### config.mk
export PLATFORM = asap7
export DESIGN_NAME = usr_shift_sequencer
export DESIGN_NICKNAME = d
export VERILOG_FILES = /design/src/rtl/usr_pkg.sv /design/src/rtl/usr_shift_sequencer.sv
export SDC_FILE = /design/constraint.sdc
export NUM_CORES = 1
export LEC_CHECK = 0
export BUFFER_PORTS_ARGS = -buffer_cell BUFx2_ASAP7_75t_R
export CORE_UTILIZATION = 42
export CORNER = TC
export DETAILED_ROUTE_END_ITERATION = 7
export GPL_ROUTABILITY_DRIVEN = 0
export PLACE_DENSITY_LB_ADDON = 0.15
export SETUP_SLACK_MARGIN = 30.0
export SLEW_MARGIN = 20
export SYNTH_ARGS = -nofsm -noshare
export SYNTH_HDL_FRONTEND = slang
export SYNTH_SLANG_ARGS = --single-unit
export TNS_END_PERCENT = 30
### constraint.sdc
# times in ps, capacitances in fF
create_clock -name clk -period 180 [get_ports clk]
set_input_delay 18 -clock clk [delete_from_list [all_inputs] [get_ports clk]]
set_output_delay 18 -clock clk [all_outputs]
set_load 2 [all_outputs]
### src/rtl/usr_pkg.sv
// Shared select codes and sequencer state encodings for the universal shift register slice.
// Latency: n/a (definitions only).
// Backpressure: n/a (definitions only).
package usr_pkg;

    // Shift register operation select
    localparam logic [1:0] SEL_HOLD = 2'b00;
    localparam logic [1:0] SEL_LOAD = 2'b01;
    localparam logic [1:0] SEL_SHR  = 2'b10;
    localparam logic [1:0] SEL_SHL  = 2'b11;

    // Sequencer states; ST_PAR is only entered when parity generation is built in
    typedef enum logic [1:0] {
        ST_IDLE  = 2'd0,
        ST_LOAD  = 2'd1,
        ST_SHIFT = 2'd2,
        ST_PAR   = 2'd3
    } usr_seq_state_t;

    // Shift direction bit to register select code (1 = left/MSB first)
    function automatic logic [1:0] shift_sel(input logic dir);
        return dir ? SEL_SHL : SEL_SHR;
    endfunction

endpackage

### src/rtl/usr_shift_sequencer.sv
// Drives unishr as a back-to-back parallel-to-serial converter (LOAD, then WIDTH shifts per word).
// Latency: first ser_valid two cycles after the accept cycle; 1+WIDTH cycles/word (2+WIDTH with parity).
// Backpressure: in_ready only in IDLE and on the final cycle of a word; words offered otherwise wait.
//
// Ports: clk, reset (async active-low); in_valid/in_data/in_dir/in_ready upstream word handshake;
//        sel/d_paraller/d_series to the shift register, q from it; ser_out/ser_valid/word_done serial side.
// Build option: USR_SEQ_PARITY_EN appends one even-parity bit per word (PAR state).
module usr_shift_sequencer
    import usr_pkg::*;
#(
    parameter int WIDTH = 4
) (
    input  logic             clk,
    input  logic             reset,
    input  logic             in_valid,
    input  logic [WIDTH-1:0] in_data,
    input  logic             in_dir,
    output logic             in_ready,
    output logic [1:0]       sel,
    output logic [WIDTH-1:0] d_paraller,
    output logic             d_series,
    input  logic [WIDTH-1:0] q,
    output logic             ser_out,
    output logic             ser_valid,
    output logic             word_done
);

    localparam int CNT_W = (WIDTH > 1) ? $clog2(WIDTH) : 1;

    usr_seq_state_t   state;
    logic [WIDTH-1:0] word_r;
    logic             dir_r;
    logic [CNT_W-1:0] cnt;
    logic             run_r;   // keeps in_ready low until the first edge after reset release
    logic             accept;
    logic             unused_q;

    // Only the end bit selected by dir_r is tapped from q
    assign unused_q = ^q;

    assign accept     = in_valid & in_ready;
    assign d_paraller = word_r;
    assign d_series   = 1'b0;

    always_ff @(posedge clk or negedge reset) begin
        if (!reset) begin
            state  <= ST_IDLE;
            word_r <= '0;
            dir_r  <= 1'b0;
            cnt    <= '0;
            run_r  <= 1'b0;
        end else begin
            run_r <= 1'b1;
            if (accept) begin
                word_r <= in_data;
                dir_r  <= in_dir;
            end
            case (state)
                ST_IDLE: begin
                    if (accept) state <= ST_LOAD;
                end
                ST_LOAD: begin
                    state <= ST_SHIFT;
                    cnt   <= CNT_W'(WIDTH - 1);
                end
                ST_SHIFT: begin
                    // cnt parks at zero on the last bit; it is only reloaded from LOAD
                    if (cnt != '0) begin
                        cnt <= cnt - 1'b1;
                    end else begin
`ifdef USR_SEQ_PARITY_EN
                        state <= ST_PAR;
`else
                        state <= accept ? ST_LOAD : ST_IDLE;
`endif
                    end
                end
                ST_PAR: begin
                    state <= accept ? ST_LOAD : ST_IDLE;
                end
                default: state <= ST_IDLE;
            endcase
        end
    end

    // Moore decode; ser_out taps q before this cycle's shift takes effect
    always_comb begin
        in_ready  = 1'b0;
        sel       = SEL_HOLD;
        ser_valid = 1'b0;
        ser_out   = 1'b0;
        word_done = 1'b0;
        case (state)
            ST_IDLE: begin
                in_ready = run_r;
            end
            ST_LOAD: begin
                sel = SEL_LOAD;
            end
            ST_SHIFT: begin
                sel       = shift_sel(dir_r);
                ser_valid = 1'b1;
                ser_out   = dir_r ? q[WIDTH-1] : q[0];
`ifdef USR_SEQ_PARITY_EN
                word_done = 1'b0;
`else
                if (cnt == '0) begin
                    word_done = 1'b1;
                    in_ready  = 1'b1;
                end
`endif
            end
            ST_PAR: begin
`ifdef USR_SEQ_PARITY_EN
                ser_valid = 1'b1;
                ser_out   = ^word_r;
                word_done = 1'b1;
                in_ready  = 1'b1;
`else
                ser_valid = 1'b0;
`endif
            end
            default: begin
                sel = SEL_HOLD;
            end
        endcase
    end

endmodule

==> Yosys cells after proc, flatten, opt, wreduce, memory -nomap -nowiden <==
Index checks and enable logic that the tools add are counted.
{ "word_totals": {"elab_cells": 33, "regBits": 10, "out_inout_bits": 11} }
{ "op_classes": {"mux": 14, "bitwise": 1, "reduce_logical": 6, "add_sub_neg": 1, "n_eq_ne": 6} }
{ "op_table": {"columns": ["cell", "n"], "rows": [
  ["$pmux 2 s2", 2],
  ["$pmux 2 s4", 1],
  ["$mux 1", 7],
  ["$mux 2", 3],
  ["$ne 2x2->1 const B", 3],
  ["$eq 2x2->1 const B", 2],
  ["$logic_not 2->1", 2],
  ["$reduce_and 2->1", 2],
  ["$reduce_bool 2->1", 2],
  ["$eq 2x1->1 const B", 1],
  ["$pmux 1 s2", 1],
  ["$sub 2x1->2 const B", 1],
  ["$and 1x1->1", 1]
]} }

==> Depth between registers and ports, before layout <==
{ "logic_depth": {"depth_word": 7, "ltp_mapped": 4, "ltp_nobuf": 4} }

==> Least setup slack after synthesis <==
OpenSTA, ideal clock, no wires.
{ "synth_path": {"path_type": "reg-to-reg", "from": "reg state[0]", "to": "reg word_r[2] (netlist: d_paraller[2])", "setup_ps": 28.5, "period_less_slack_ps": 203.6, "setup_slack_ps": -23.6, "stages_incl_launch_ff": 5, "t_arrival_ps": 175.1, "path_cell_list": "DFFASRHQNx1 -> INVx2 -> OR3x2 -> AO21x2 -> AOI22x1"} }
{ "synth_between": {"elab_chain_cells": 3, "elab_cells_between_ends": 4} }
{ "synth_rtl": {"columns": ["item", "line", "text"], "rows": [
  ["from (decl)", "usr_shift_sequencer.sv:30", "usr_seq_state_t state;"],
  ["from (signal assigned)", "usr_shift_sequencer.sv:74", "state <= accept ? ST_LOAD : ST_IDLE;"],
  ["from (signal assigned)", "usr_shift_sequencer.sv:79", "state <= accept ? ST_LOAD : ST_IDLE;"],
  ["$eq 2x2->1 / $logic_not 2->1 (equally long branches)", "usr_shift_sequencer.sv:93", "case (state)"],
  ["$pmux 1 s2 *", "usr_shift_sequencer.sv:93", null],
  ["$and 1x1->1 *", "usr_shift_sequencer.sv:41", "assign accept = in_valid & in_ready;"],
  ["to (signal assigned)", "usr_shift_sequencer.sv:55", "word_r <= in_data;"],
  ["to (decl)", "usr_shift_sequencer.sv:31", "logic [WIDTH-1:0] word_r;"]
]} }
Mark *: on every way between the ends. The rest lies on a longest branch, timed or not.
A chain may end at the register's enable or synchronous reset.

==> Worst setup path after layout <==
{ "layout_path": {"from": "reg state[1]", "to": "out sel[0]"} }
{ "layout_between": {"elab_chain_cells": 2, "elab_cells_between_ends": 3} }
{ "layout_rtl": {"columns": ["item", "line", "text"], "rows": [
  ["$eq 2x2->1 / $eq 2x1->1 (equally long branches)", "usr_shift_sequencer.sv:93", null],
  ["$pmux 2 s2 *", "usr_shift_sequencer.sv:93", null],
  ["to (decl)", "usr_shift_sequencer.sv:19", "output logic [1:0] sel,"]
]} }
Marked as above.

==> results.md <==
- Status: finished, violations left
- Failing checks: negative setup slack
- Core Rows: 15
- Clk network pwr share: 9.7%
- Die width: 6.19 µm
- Internal power: 0.000254 W
- DPL Wire Length: 112 µm
- Yosys Warn Count: 1
- Clock Root Buffer: BUFx2
- Critical path class: flop to output pin
- M2 Routed Length: 51 µm
- Io pins: 23
- Remaining DRCs: 0
- Sequential Area: 3.79 µm²
- Post-DRT Antenna Nets: 0
- Later-pin clock latency in the skew report: 39 ps
- Final cycle utilization of the critical path: 124%
- Crit start category: flop
- Drt first pass iters: 2
- Drt total wl: 155 µm
- Largest net degree at the start of global routing: 11
- FFs w/ async S/R, synth: 100%
- DIE AREA: 38.3 µm²
- Final Setup Violations: 14
- CP Data Required Time: 162 ps
- Worst path arrival time: 205 ps
- Buffers on Ports: 19
- Origin of the worst setup path: state[1]
- Setup WS post-layout: -43.2 ps
- Setup TNS: -347 ps
- GRT Residual Overflow: 0
- First-pass GRT wire length: 250 µm
- Unique cell type count in the Yosys netlist: 18
- DR vias: 625
- Part of the power in registers: 29.2%
- Nets: 113
- DP Area: 10.5 µm²
- Gate power share: 61.0%
- Synth Register Bits: 10
- Min cycle time layout: 223 ps
- Register area share after synthesis: 51.4%
- FF-to-FF Start: state[1]
- Critical path capture point type: output pin
- Share of cells above drive strength 1: 58.6%
- CTS Buffer Depth: 2
- H-tree Lvls: 1
- Syn avg cell area: 0.139 µm²
- Sw frac: 35.7%
- DRT iter0 DRCs: 8
- Synth area leaders: DFFASRHQNx1 51%, AO22x2 7.9%, AND2x2 7.1%, INVx1 7.1%, AO21x1 4.7%
- Die Height: 6.19 µm
- Post-DR vias/cell: 4.84
- Top layer in use: M5
- Post-Synthesis Cells: 53
- Design Area, Final: 12.1 µm²
- Fin. Hold Viols: 0
- All-Layer GR Usage: 5.59%
- Initial Util: 43.8%
- WL/cell: 1.20 µm
- Worst clock skew: 2.09 ps
- RSZ-0062 raised after global routing: true
- Area of the core: 16.8 µm²
- Max VDD drop: 7.39 mV
- Hold crit path type: primary input to asynchronous set/reset pin
- Worst-Margin Slew: 46.2 ps
- Fmax: 4480 MHz
- Clock buffer count from CTS: 3
- Multi-input logic area: 2.89 µm²
- Power Density: 32600 nW/µm²
- Slew Limit Fails: 0
- CTS tree: done
- Number of global-route vias before repair: 646
- Relative slew margins: 85.6%
- Largest area contributor in the netlist: DFFASRHQNx1
- Number of diodes: 0
- # clock sinks: 10
- Post-Syn Area: 7.38 µm²
- M3 routed WL: 78 µm
- Ys flop type: DFFASRHQNx1
- M4 Wirelength: 13 µm
- Filler cells: 102
- Area Overhead vs Synth: 64.2%
- Post-layout util: 71.9%
- CP Max Fanout: 2
- CTS clk-pin slew, worst paths: 19 ps
- MaxCap Viol Count: 0
- Net Switching: 0.000141 W
- Leakage: 9.39 nW
- Setup Slack @ Placement: -22.1 ps
- Synth top area share: 51.4%
sequential cells by signal, indices dropped and copies added (netlist names):
name and count:
cnt 2, dir_r 1, d_paraller 4, state 2, run_r 1
worst max-delay path, stage by stage, from the launching register on:
cell and delay (ps):
DFFASRHQNx1 63, BUFx3 25, BUFx6f 17, NAND2x2 12, INVx2 8, AO21x1 22, BUFx3 19
cell type report:
type	instances	area share [%]
clock buffer	3	1.81
sequential	10	31.3
inverter	13	5.29
tie	12	4.33
timing repair buffer	35	26.2
tap	30	7.22
multi-input combinational	26	23.8
cell families (layout without fill, tap and decap cells):
logic type	after synthesis	after routing	synth area share, %
buffers and inverters	15	51	9.88
AO/OA/AOI/OAI	13	13	21.1
flip-flops	10	10	51.4
other	2	12	1.19
AND/OR/NAND/NOR	13	13	16.4
power by group through the flow:
stage	combinational, W	clock, W	sequential, W
floorplan	0.000113	0	0.000121
global placement	0.000180	0	0.000119
detailed placement	0.000181	0	0.000120
CTS	0.000219	0.0000394	0.000116
global route	0.000251	0.0000414	0.000117
finish	0.000241	0.0000385	0.000116
cell usage after synthesis, types with 2 or more instances:
master        n
AO21x1        4
NAND2x1       3
AOI22x1       2
AO22x2        4
AND2x2        6
BUFx2         2
DFFASRHQNx1  10
INVx1        12
path summary, 6_finish.rpt:
check | end | slack [ps] | cells past startpoint
worst max-delay path | sel[0] | -43 | 6
worst min-delay path | dir_r | 7 | 3
worst max register to register | d_paraller[1] | -23 | 5
worst min register to register | d_paraller[2] | 57 | 1
max in group asynchronous | cnt[0] | 156 | 3
min in group clk | d_paraller[0] | 14 | 3
layout by cell type (no fill, tap or decap):
master,count
AOI21x1,1
TIELOx1,1
INVx3,1
INVx1,9
BUFx2,15
OA211x2,1
AND2x2,6
BUFx6f,5
BUFx3,18
AO21x2,1
INVx2,3
NAND2x1,1
AO22x2,4
OR3x2,1
AOI22x1,2
AO21x1,4
DFFASRHQNx1,10
NOR2x1,1
TIEHIx1,11
NAND2x2,3
OR3x1,1
per-stage QoR:
| step | instances | total power [W] | hold WS (ps) |
|---|---|---|---|
| finish | 129 | 0.000396 | 6.52 |
| global route | 129 | 0.000410 | 6.79 |
| CTS | 127 | 0.000374 | 5.07 |
| detailed placement | 117 | 0.000301 | 21.4 |
| global placement | 117 | 0.000299 | 20.8 |
| floorplan | 63 | 0.000234 | -3.16 |
routing by layer:
layer	GRT usage, %	vias up
M7	0	-
M6	0	0
M5	3.00	0
M4	2.58	18
M3	11.7	39
M2	10.2	324
M1	-	244
timing repair:
item                                    in CTS  in global routing
hold buffers                                 3                  0
resized for setup                           14                  7
pin swaps                                    9                  4
setup buffers                                4                  2
endpoints found under the setup margin      19                 19
endpoints found under the hold margin       11                  0
Power figures use the tool's default switching activity.
